### src/rtl/sha3_sponge_ctrl.sv
`default_nettype none
// ============================================================================
// Module  : sha3_sponge_ctrl
// Brief   : SHA3-512 sponge sequencer. Packs RAM words into rate blocks,
//           applies pad10*1, drives the Keccak-f core and latches the digest.
// Revision: 1.0
// ============================================================================
module sha3_sponge_ctrl #(
  parameter int DIGIT  = 64,
  parameter int RATE   = 576,
  parameter int AW     = 10,
  parameter int DOUT_W = 512
) (
  input  logic              clk,
  input  logic              rst_b,
  input  logic              start,
  input  logic [AW-1:0]     msg_words,
  output logic              mem_rd_en,
  output logic [AW-1:0]     mem_addr,
  input  logic [DIGIT-1:0]  mem_rdata,
  output logic              blk_valid,
  output logic              blk_first,
  output logic [RATE-1:0]   blk_data,
  input  logic              blk_ready,
  input  logic              perm_done,
  input  logic [DOUT_W-1:0] state_out,
  output logic              busy,
  output logic              done,
  output logic [DOUT_W-1:0] dout
);

  localparam int c_WORDS = RATE / DIGIT;
  localparam int c_SW    = $clog2(c_WORDS + 1);
  localparam int c_GW    = AW + 1;
  localparam logic [DIGIT-1:0] c_PAD_HEAD = DIGIT'(8'h06);
  localparam logic [DIGIT-1:0] c_PAD_TAIL = {1'b1, {(DIGIT-1){1'b0}}};

  typedef enum logic [2:0] {
    S_IDLE  = 3'd0,
    S_FILL  = 3'd1,
    S_OFFER = 3'd2,
    S_PERM  = 3'd3,
    S_DONE  = 3'd4
  } state_t;

  state_t           r_state;
  logic [AW-1:0]    r_msg;
  logic [c_GW-1:0]  r_base;      // global word index of slot 0 of the current block
  logic [c_SW-1:0]  r_slot;      // next slot to issue (read or pad)
  logic [c_SW-1:0]  r_rd_slot;
  logic             r_cap;
  logic [c_SW-1:0]  r_cap_slot;

  logic             w_issue;
  logic [c_SW-1:0]  w_slot;
  logic [c_GW-1:0]  w_base;
  logic [AW-1:0]    w_len;
  logic [c_GW-1:0]  w_gidx;
  logic             w_read;
  logic [DIGIT-1:0] w_pad;
  logic [c_GW-1:0]  w_next_base;
  logic             w_more;

  assign w_next_base = r_base + c_GW'(c_WORDS);
  assign w_more      = (w_next_base <= {1'b0, r_msg});

  // Slot 0 of each block is issued on the edge that enters FILL, so a full
  // block (9 issues + 2-cycle RAM pipeline) stays within 10 FILL cycles.
  always_comb begin
    w_issue = 1'b0;
    w_slot  = '0;
    w_base  = r_base;
    w_len   = r_msg;
    case (r_state)
      S_IDLE: begin
        w_issue = start;
        w_base  = '0;
        w_len   = msg_words;
      end
      S_FILL: begin
        w_issue = (r_slot != c_SW'(c_WORDS));
        w_slot  = r_slot;
      end
      S_PERM: begin
        w_issue = perm_done && w_more;
        w_base  = w_next_base;
      end
      default: ;
    endcase
  end

  assign w_gidx = w_base + c_GW'(w_slot);
  assign w_read = (w_gidx < {1'b0, w_len});

  always_comb begin
    w_pad = '0;
    if (w_gidx == {1'b0, w_len})
      w_pad = c_PAD_HEAD;
    if (w_slot == c_SW'(c_WORDS - 1))
      w_pad = w_pad | c_PAD_TAIL;
  end

  always_ff @(posedge clk or negedge rst_b) begin
    if (!rst_b) begin
      r_state    <= S_IDLE;
      r_msg      <= '0;
      r_base     <= '0;
      r_slot     <= '0;
      r_rd_slot  <= '0;
      r_cap      <= 1'b0;
      r_cap_slot <= '0;
      mem_rd_en  <= 1'b0;
      mem_addr   <= '0;
      blk_valid  <= 1'b0;
      blk_first  <= 1'b0;
      blk_data   <= '0;
      busy       <= 1'b0;
      done       <= 1'b0;
      dout       <= '0;
    end else begin
      mem_rd_en  <= 1'b0;
      done       <= 1'b0;
      r_cap      <= mem_rd_en;
      r_cap_slot <= r_rd_slot;

      for (int k = 0; k < c_WORDS; k++) begin
        if (r_cap && (r_cap_slot == c_SW'(k)))
          blk_data[k*DIGIT +: DIGIT] <= mem_rdata;
        if (w_issue && !w_read && (w_slot == c_SW'(k)))
          blk_data[k*DIGIT +: DIGIT] <= w_pad;
      end

      if (w_issue) begin
        r_slot <= w_slot + c_SW'(1);
        if (w_read) begin
          mem_rd_en <= 1'b1;
          mem_addr  <= w_gidx[AW-1:0];
          r_rd_slot <= w_slot;
        end
      end

      case (r_state)
        S_IDLE: begin
          if (start) begin
            r_state <= S_FILL;
            r_msg   <= msg_words;
            r_base  <= '0;
            busy    <= 1'b1;
          end
        end
        S_FILL: begin
          // The last outstanding read, if any, lands in blk_data on this edge.
          if ((r_slot == c_SW'(c_WORDS)) && !mem_rd_en) begin
            r_state   <= S_OFFER;
            blk_valid <= 1'b1;
            blk_first <= (r_base == '0);
          end
        end
        S_OFFER: begin
          if (blk_ready) begin
            r_state   <= S_PERM;
            blk_valid <= 1'b0;
            blk_first <= 1'b0;
          end
        end
        S_PERM: begin
          if (perm_done) begin
            if (w_more) begin
              r_state <= S_FILL;
              r_base  <= w_next_base;
            end else begin
              r_state <= S_DONE;
              done    <= 1'b1;
              busy    <= 1'b0;
              dout    <= state_out;
            end
          end
        end
        S_DONE:  r_state <= S_IDLE;
        default: r_state <= S_IDLE;
      endcase
    end
  end

endmodule
`default_nettype wire
### config.mk
export PLATFORM = ihp-sg13g2
export DESIGN_NAME = sha3_sponge_ctrl
export DESIGN_NICKNAME = d
export VERILOG_FILES = /design/src/rtl/sha3_sponge_ctrl.sv
export SDC_FILE = /design/constraint.sdc
export NUM_CORES = 2
export LEC_CHECK = 0
export BUFFER_PORTS_ARGS = -buffer_cell sg13g2_buf_2
export CORE_AREA = 18 18 556 559
export CTS_CLUSTER_DIAMETER = 150
export DETAILED_ROUTE_END_ITERATION = 6
export DIE_AREA = 0 0 574 577
export GPL_TIMING_DRIVEN = 0
export PLACE_DENSITY_LB_ADDON = 0.05
export SETUP_SLACK_MARGIN = 0.1
export SYNTH_ARGS = -nofsm -noshare
export SYNTH_HDL_FRONTEND = slang
export SYNTH_SLANG_ARGS = --single-unit
### constraint.sdc
create_clock -name clk -period 3.8 [get_ports clk]
set_input_delay 0.19 -clock clk [delete_from_list [all_inputs] [get_ports clk]]
set_output_delay 0.19 -clock clk [all_outputs]
set_load 0.01 [all_outputs]
### ihp-sg13g2_excerpts/config.mk
# Excerpt of ihp-sg13g2/config.mk
# The design's config.mk overrides what is set with ?=.
export DONT_USE_CELLS += \
sg13g2_lgcp_1 \
sg13g2_sighold \
sg13g2_slgcp_1 \
sg13g2_dfrbp_2
export MIN_ROUTING_LAYER    ?= Metal2
export MAX_ROUTING_LAYER    ?= Metal5
### ihp-sg13g2_excerpts/tech.lef
# Excerpt of ihp-sg13g2/lef/sg13g2_tech.lef
LAYER Metal1
  TYPE ROUTING ;
  DIRECTION HORIZONTAL ;
  PITCH 0.42 ;
  WIDTH 0.16 ;
END Metal1
LAYER Metal2
  TYPE ROUTING ;
  DIRECTION VERTICAL ;
  PITCH 0.48 ;
  WIDTH 0.20 ;
END Metal2
LAYER Metal3
  TYPE ROUTING ;
  DIRECTION HORIZONTAL ;
  PITCH 0.42 ;
  WIDTH 0.20 ;
END Metal3
LAYER Metal4
  TYPE ROUTING ;
  DIRECTION VERTICAL ;
  PITCH 0.48 ;
  WIDTH 0.20 ;
END Metal4
LAYER Metal5
  TYPE ROUTING ;
  DIRECTION HORIZONTAL ;
  PITCH 0.42 ;
  WIDTH 0.20 ;
END Metal5
# Excerpt of ihp-sg13g2/lef/sg13g2_stdcell.lef
SITE CoreSite
  CLASS CORE ;
  SIZE 0.48 BY 3.78 ;
END CoreSite
### ihp-sg13g2_excerpts/setRC.tcl
# Excerpt of ihp-sg13g2/setRC.tcl
# Resistance in kohm and capacitance in pF, per um of wire. Final timing uses extracted values instead.
set_layer_rc -layer Metal2 -resistance 2.53519E-03 -capacitance 1.69121E-04
set_layer_rc -layer Metal3 -resistance 1.54329E-03 -capacitance 1.82832E-04
set_layer_rc -layer Metal4 -resistance 6.31424E-04 -capacitance 1.66454E-04
set_layer_rc -layer Metal5 -resistance 6.84051E-04 -capacitance 8.57431E-05
set_wire_rc -signal -resistance 2.07259E-03 -capacitance 1.73072E-04
set_wire_rc -clock -resistance 2.48603E-03 -capacitance 1.44812E-04
### ihp-sg13g2_excerpts/cells.lib
/* Excerpt of the cell library that the flow read, with its values unchanged. Cells: for some kinds
   of gate, the type with the most total area after synthesis. It also covers part of the worst
   setup path after synthesis. Delay tables are given for some arcs of that path, cut to the rows
   and columns near its slews and loads. Where several tables fit an arc's edges, the slowest sets
   its delay; tables that set no delay on this path are left out. Everything else is left out. */
/* ihp-sg13g2/lib/sg13g2_stdcell_typ_1p20V_25C.lib */
library (sg13g2_stdcell_typ_1p20V_25C) {
  delay_model : table_lookup;
  capacitive_load_unit (1,pf);
  leakage_power_unit : "1pW";
  time_unit : "1ns";
  voltage_unit : "1V";
  nom_temperature : 25;
  nom_voltage : 1.2;
  operating_conditions (sg13g2_stdcell_typ_1p20V_25C) {
    process : 1;
    temperature : 25;
    voltage : 1.2;
  }
  lu_table_template (TIMING_DELAY_7x7ds1) {
    variable_1 : input_net_transition;
    variable_2 : total_output_net_capacitance;
  }
  cell (sg13g2_a21oi_2) {
    area : 14.5152;
    pin (Y) {
      direction : "output";
      function : "!((A1*A2)+B1)";
      max_capacitance : 0.6;
      timing () {
        related_pin : "A1";
        timing_sense : negative_unate;
        timing_type : combinational;
        cell_fall (TIMING_DELAY_7x7ds1) {
          index_1 ("0.0186, 0.0966, 0.174");
          index_2 ("0.001, 0.0468");
          values ( \
            "0.0360945, 0.133629", \
            "0.0637239, 0.17566", \
            "0.0806653, 0.212489" \
          );
        }
      }
    }
    pin (A1) {
      direction : "input";
      capacitance : 0.00581304;
    }
    pin (A2) {
      direction : "input";
      capacitance : 0.00608028;
    }
    pin (B1) {
      direction : "input";
      capacitance : 0.00564011;
    }
  }
  cell (sg13g2_and4_1) {
    area : 14.5152;
    pin (X) {
      direction : "output";
      function : "(A*B*C*D)";
      max_capacitance : 0.3;
      timing () {
        related_pin : "A";
        timing_sense : positive_unate;
        timing_type : combinational;
        cell_rise (TIMING_DELAY_7x7ds1) {
          index_1 ("0.0966, 0.174, 0.3294");
          index_2 ("0.001, 0.0234");
          values ( \
            "0.14386, 0.227413", \
            "0.168425, 0.252895", \
            "0.205512, 0.291996" \
          );
        }
      }
    }
    pin (A) {
      direction : "input";
      capacitance : 0.00236977;
    }
    pin (B) {
      direction : "input";
      capacitance : 0.00249579;
    }
    pin (C) {
      direction : "input";
      capacitance : 0.00249119;
    }
    pin (D) {
      direction : "input";
      capacitance : 0.00249915;
    }
  }
  cell (sg13g2_buf_16) {
    area : 45.36;
    pin (X) {
      direction : "output";
      function : "A";
      max_capacitance : 4.8;
      timing () {
        related_pin : "A";
        timing_sense : positive_unate;
        timing_type : combinational;
        cell_fall (TIMING_DELAY_7x7ds1) {
          index_1 ("0.0186, 0.0966, 0.174");
          index_2 ("0.001, 0.3744");
          values ( \
            "0.0631229, 0.12956", \
            "0.100157, 0.167888", \
            "0.124746, 0.194519" \
          );
        }
      }
    }
    pin (A) {
      direction : "input";
      capacitance : 0.0170499;
    }
  }
  cell (sg13g2_dfrbpq_1) {
    area : 48.9888;
    cell_leakage_power : 510.516;
    pin (Q) {
      direction : "output";
      function : "IQ";
      max_capacitance : 0.3;
      timing () {
        related_pin : "CLK";
        timing_sense : non_unate;
        timing_type : rising_edge;
        cell_fall (TIMING_DELAY_7x7ds1) {
          index_1 ("0.0186, 0.0966, 0.174");
          index_2 ("0.001, 0.0234, 0.039");
          values ( \
            "0.154285, 0.209118, 0.243731", \
            "0.191894, 0.246853, 0.281603", \
            "0.217177, 0.272107, 0.306819" \
          );
        }
      }
    }
    pin (CLK) {
      direction : "input";
      capacitance : 0.00276968;
    }
    pin (D) {
      direction : "input";
      capacitance : 0.00141962;
    }
    pin (RESET_B) {
      direction : "input";
      capacitance : 0.00508666;
    }
    ff (IQ,IQN) {
      clear : "RESET_B'";
      clocked_on : "CLK";
      next_state : "D";
    }
  }
  cell (sg13g2_mux2_1) {
    area : 18.144;
    cell_leakage_power : 246.339;
    pin (X) {
      direction : "output";
      function : "(!S*A0)+(S*A1)";
      max_capacitance : 0.3;
      timing () {
        related_pin : "S";
        timing_sense : negative_unate;
        timing_type : combinational;
        when : "(A0 * !A1)";
        cell_fall (TIMING_DELAY_7x7ds1) {
          index_1 ("0.0186, 0.0966");
          index_2 ("0.001, 0.0234, 0.039");
          values ( \
            "0.138607, 0.204684, 0.240811", \
            "0.171992, 0.237997, 0.274246" \
          );
        }
      }
    }
    pin (A0) {
      direction : "input";
      capacitance : 0.00278055;
    }
    pin (A1) {
      direction : "input";
      capacitance : 0.00288461;
    }
    pin (S) {
      direction : "input";
      capacitance : 0.00505031;
    }
  }
  cell (sg13g2_nand2_1) {
    area : 7.2576;
    cell_leakage_power : 81.2456;
    pin (Y) {
      direction : "output";
      function : "!(A*B)";
      max_capacitance : 0.3;
    }
    pin (A) {
      direction : "input";
      capacitance : 0.00288593;
    }
    pin (B) {
      direction : "input";
      capacitance : 0.00297812;
    }
  }
  cell (sg13g2_xnor2_1) {
    area : 14.5152;
    pin (Y) {
      direction : "output";
      function : "!(A^B)";
      max_capacitance : 0.3;
      timing () {
        related_pin : "B";
        timing_sense : non_unate;
        timing_type : combinational;
        cell_fall (TIMING_DELAY_7x7ds1) {
          index_1 ("0.0186, 0.0966, 0.174");
          index_2 ("0.001, 0.0234, 0.039");
          values ( \
            "0.0417193, 0.137047, 0.201079", \
            "0.0675306, 0.173567, 0.238452", \
            "0.0833229, 0.204682, 0.272579" \
          );
        }
      }
    }
    pin (A) {
      direction : "input";
      capacitance : 0.00562179;
    }
    pin (B) {
      direction : "input";
      capacitance : 0.00508831;
    }
  }
}
======== Cells and area after synthesis, for the excerpt's cell types ========
instances and area
  cell type         count  area of all instances (um2)
  dfrbpq_1          1140   55847.2
  mux2_1            572    10378.4
  nand2_1           906    6575.4
  buf_16            8      362.9
  xnor2_1           11     159.7
  a21oi_2           8      116.1
  and4_1            2      29.0
  other types (28)  1538   14453.2
  all cells         4185   87921.9

======== Cell delays on the worst setup path before layout ========
No wires, ideal clock.
launch
  path kind ............................... register to register
  launch clock arrival .................... 0.0000 ns
arcs
  cell type  pins      edge in and out  slew at the input (ns)  load (pF)  arc delay (ns)
  dfrbpq_1   CLK to Q  rise to fall     0.0000                  0.0168     0.1839
  buf_16     A to X    fall to fall     0.0597                  0.0272     0.0873
  nand3b_1   A_N to Y  fall to fall     0.0225                  0.0036     0.0934
  buf_4      A to X    fall to fall     0.0577                  0.0190     0.0938
  buf_16     A to X    fall to fall     0.0307                  0.0296     0.0740
  o21ai_1    A1 to Y   fall to rise     0.0219                  0.0027     0.0797
  buf_2      A to X    rise to rise     0.0720                  0.0152     0.1037
  nor4_2     A to Y    rise to fall     0.0444                  0.0081     0.0482
  or4_1      C to X    fall to fall     0.0484                  0.0026     0.1821
  buf_2      A to X    fall to fall     0.0411                  0.0114     0.0856
  a221oi_1   B2 to Y   fall to rise     0.0315                  0.0024     0.1242
  and4_1     A to X    rise to rise     0.1004                  0.0039     0.1558
  buf_4      A to X    rise to rise     0.0430                  0.0110     0.0921
  xnor2_1    B to Y    rise to fall     0.0296                  0.0058     0.0662
  nor4_2     A to Y    fall to rise     0.0565                  0.0060     0.1534
  a21o_1     A2 to X   rise to rise     0.1152                  0.0058     0.1389
  a21oi_2    A1 to Y   rise to fall     0.0402                  0.0084     0.0602
  buf_8      A to X    fall to fall     0.0583                  0.0456     0.0978
  nor4_2     B to Y    fall to rise     0.0337                  0.0087     0.1576
  buf_8      A to X    rise to rise     0.1464                  0.1201     0.1577
  mux2_1     S to X    rise to fall     0.0752                  0.0014     0.1641
end of the path
  arrival ................................. 2.3996 ns
  required time ........................... 3.6782 ns
  slack ................................... 1.2786 ns

==> results.md <==
- Vias in the first global route: 46000
- Most common cell on crit path: buf_2
- Max incr delay on CP: 200 ps
- Fin. Hold Viols: 0
- Placed cell area: 0.107 sq mm
- Post-synth top cells: 1140 x dfrbpq_1, 906 x nand2_1, 595 x a21oi_1
- Average size of a mapped cell: 21.0 sq um
- TAP cells: 0
- Worst slew pin tran: 730 ps
- Chip height: 577 um
- DPL Wire Length: 282000 um
- Status: complete, but fails checks
- Number of synthesized register bits: 1140
- CORE AREA: 0.289 sq mm
- Max Cap Viol: 0
- Total clock buffers created by CTS: 192
- Peak supply drop: 0.0154 V
- TritonCTS clock tree: done
- Cells after synthesis: 4185
- # DRC: 0
- Post-route Metal2 wirelength: 173000 um
- CP max stage cell: dfrbpq_1
- WL Metal4: 6920 um
- Seq/Total Area, Yosys: 0.635
- Metal3 WL: 170000 um
- Largest net degree at the start of global routing: 17
- Min-Delay Path Class: in2reg
- Leakage: 11200 nW
- Largest area contributor in the synthesized netlist: dfrbpq_1
- Avg Vias per Cell: 6.02
- Initial antenna violation count: 24
- Synth top area cells: dfrbpq_1 64%, mux2_1 12%, nand2_1 7.5%
- Ys Warns: 1
- Synth cell types: 35
- DR pass1 iterations: 5
- Arrival time worst endpoint: 3760 ps
- Main synth FF type: dfrbpq_1
- H-tree depth: 5
- IO buf count: 1628
- Startpoint types: flop
- Slew headroom: 0.709
- Final GP Congestion: 0.653
- Max-fanout violation count: 1
- Share of cells above drive strength 1: 0.288
- Via Count: 43000
- WHS: 171 ps
- Critical Path Fanout Max: 8
- Post-synth net total: 4776
- Crit share post-route: 0.907
- Root buffer cell: buf_16
- Setup Skew: 12.7 ps
- Worst setup EP type: flop
- Total gr overflow: 0
- Design area: 0.126 sq mm
- Fill count: 17200
- Setup Buffers After CTS: 0
- Final ANT Viol Nets: 0
- Final worst slack: 355 ps
- Ports: 1694
- # rows: 142
- Die Area: 0.331 sq mm
- Crit path required time: 4110 ps
- Crit path kind: reg2reg
- Setup violations, final: 0
- Clk pin slew, worst setup/hold paths: 30 ps
- Slew Limit Fails: 0
- R2R Setup Slk: 350 ps
- Clock Latency Late Sink: 440 ps
- Clock sinks: 1140
- Routed WL per cell: 49.0 um
- Synth-to-Final Area Change: 43.0%
- Yosys top cell area share: 0.635
- Pwr dens: 389 mW/mm^2
- Die Wd: 574 um
- Final wirelength: 350000 um
- Nets@finish: 7715
- FMAX: 0.290 GHz
- RSZ-0062 raised after global routing: no
- DP Worst Slack: -496 ps
- Initial drt markers: 2228
- Failing checks: max-fanout violations
- Count leader, synth: dfrbpq_1
- All-Layer GR Usage: 0.131
- Initial core utilization: 0.305
- Clock Path Buffers: 4
- First-pass GRT wire length: 461000 um
- Post-synthesis cell area: 0.0879 sq mm
- Fin crit period: 3450 ps
## power by group
| group | switching (mW) | total [mW] | internal (mW) |
|---|---|---|---|
| Combinational | 6.73 | 12.4 | 5.66 |
| Sequential | 1.62 | 24.5 | 22.9 |
| Clock | 4.08 | 12.0 | 7.93 |
## critical path: cells and delay by family (launching register included)
family | cells | cell delay, ps
AO/OA/AOI/OAI | 6 | 680
XOR/XNOR | 1 | 70
buffers and inverters | 15 | 1660
flip-flops | 1 | 200
AND/OR/NAND/NOR | 5 | 700
## kinds of logic after synthesis
| logic type | after synthesis | synth area share |
|---|---|---|
| buf+inv | 418 | 0.0512 |
| mux | 572 | 0.118 |
| compound gates | 698 | 0.0738 |
| flops | 1140 | 0.635 |
| simple gates | 1341 | 0.119 |
| xor+xnor | 16 | 0.00264 |
## registers in the layout, summed over array words and instances (netlist names)
name and flops:
blk_data 576, blk_first 1, blk_valid 1, busy 1
done 1, dout 512, mem_addr 10, mem_rd_en 1
r_base 11, r_cap 1, r_cap_slot 4, r_msg 10
r_rd_slot 4, r_slot 4, r_state 3
## path summary, 6_finish.rpt
check                                                 end  cells past startpoint                startpoint
min in group asynchronous       blk_data[265]$_DFFE_PN0P_                      3                     rst_b
max in group asynchronous       blk_data[447]$_DFFE_PN0P_                      6                     rst_b
worst max register to register   blk_data[32]$_DFFE_PN0P_                     27    r_state[2]$_DFFE_PN0P_
worst max-delay path             blk_data[32]$_DFFE_PN0P_                     27    r_state[2]$_DFFE_PN0P_
worst min-delay path               r_state[0]$_DFFE_PN0P_                      5                     start
worst min register to register    r_cap_slot[2]$_DFF_PN0_                      0  r_rd_slot[2]$_DFFE_PN0P_
## metal layers
layer / vias up / share of wire / global-route usage
Metal1: 20800 / - / -
Metal2: 21400 / 0.49 / 0.294
Metal3: 750 / 0.48 / 0.230
Metal4: 47 / 0.020 / 0.00285
Metal5: - / 0.0017 / 0.000295
## cells in the final DEF, fill, tap and decap left out, types with 65 or more instances in the layout
master and n:
buf_1 727, o21ai_1 65, nand2_1 906, nor2_1 161
buf_16 215, dfrbpq_1 1140, a21oi_1 595, nor2b_1 133
dlygate4sd3_1 589, mux2_1 572, buf_2 1723
## stage by stage
stage	TNS, ps	cells	utilization	total power, mW
after floorplan	0	4185	-	29.4
after global placement	-	5813	0.356	37.3
after detailed placement	-89440	6341	0.369	36.6
after CTS	0	7138	0.435	49.0
after global routing	0	7139	0.436	50.7
final	0	7143	0.436	48.9
## area by class of cell
cell class | count | area (sq um) | area share
diodes | 5 | 27.2 | 0.000216
plain buffers | 392 | 4360 | 0.0347
clock buffers | 207 | 9390 | 0.0747
clock inverters | 1 | 10.9 | 0.0000866
inverters | 26 | 142 | 0.00113
multi-input cells | 2627 | 27600 | 0.219
flip-flops and latches | 1140 | 55800 | 0.444
repair buffers | 2745 | 28400 | 0.226
## timing repair
action / in CTS / in global routing
endpoints found under the hold margin: 587 / 0
hold buffers: 589 / 0
endpoints found under the setup margin: 314 / 438
pin swaps: 0 / 2
gates resized for setup: 17 / 29
Note: power is estimated with default switching activity, not from simulation.
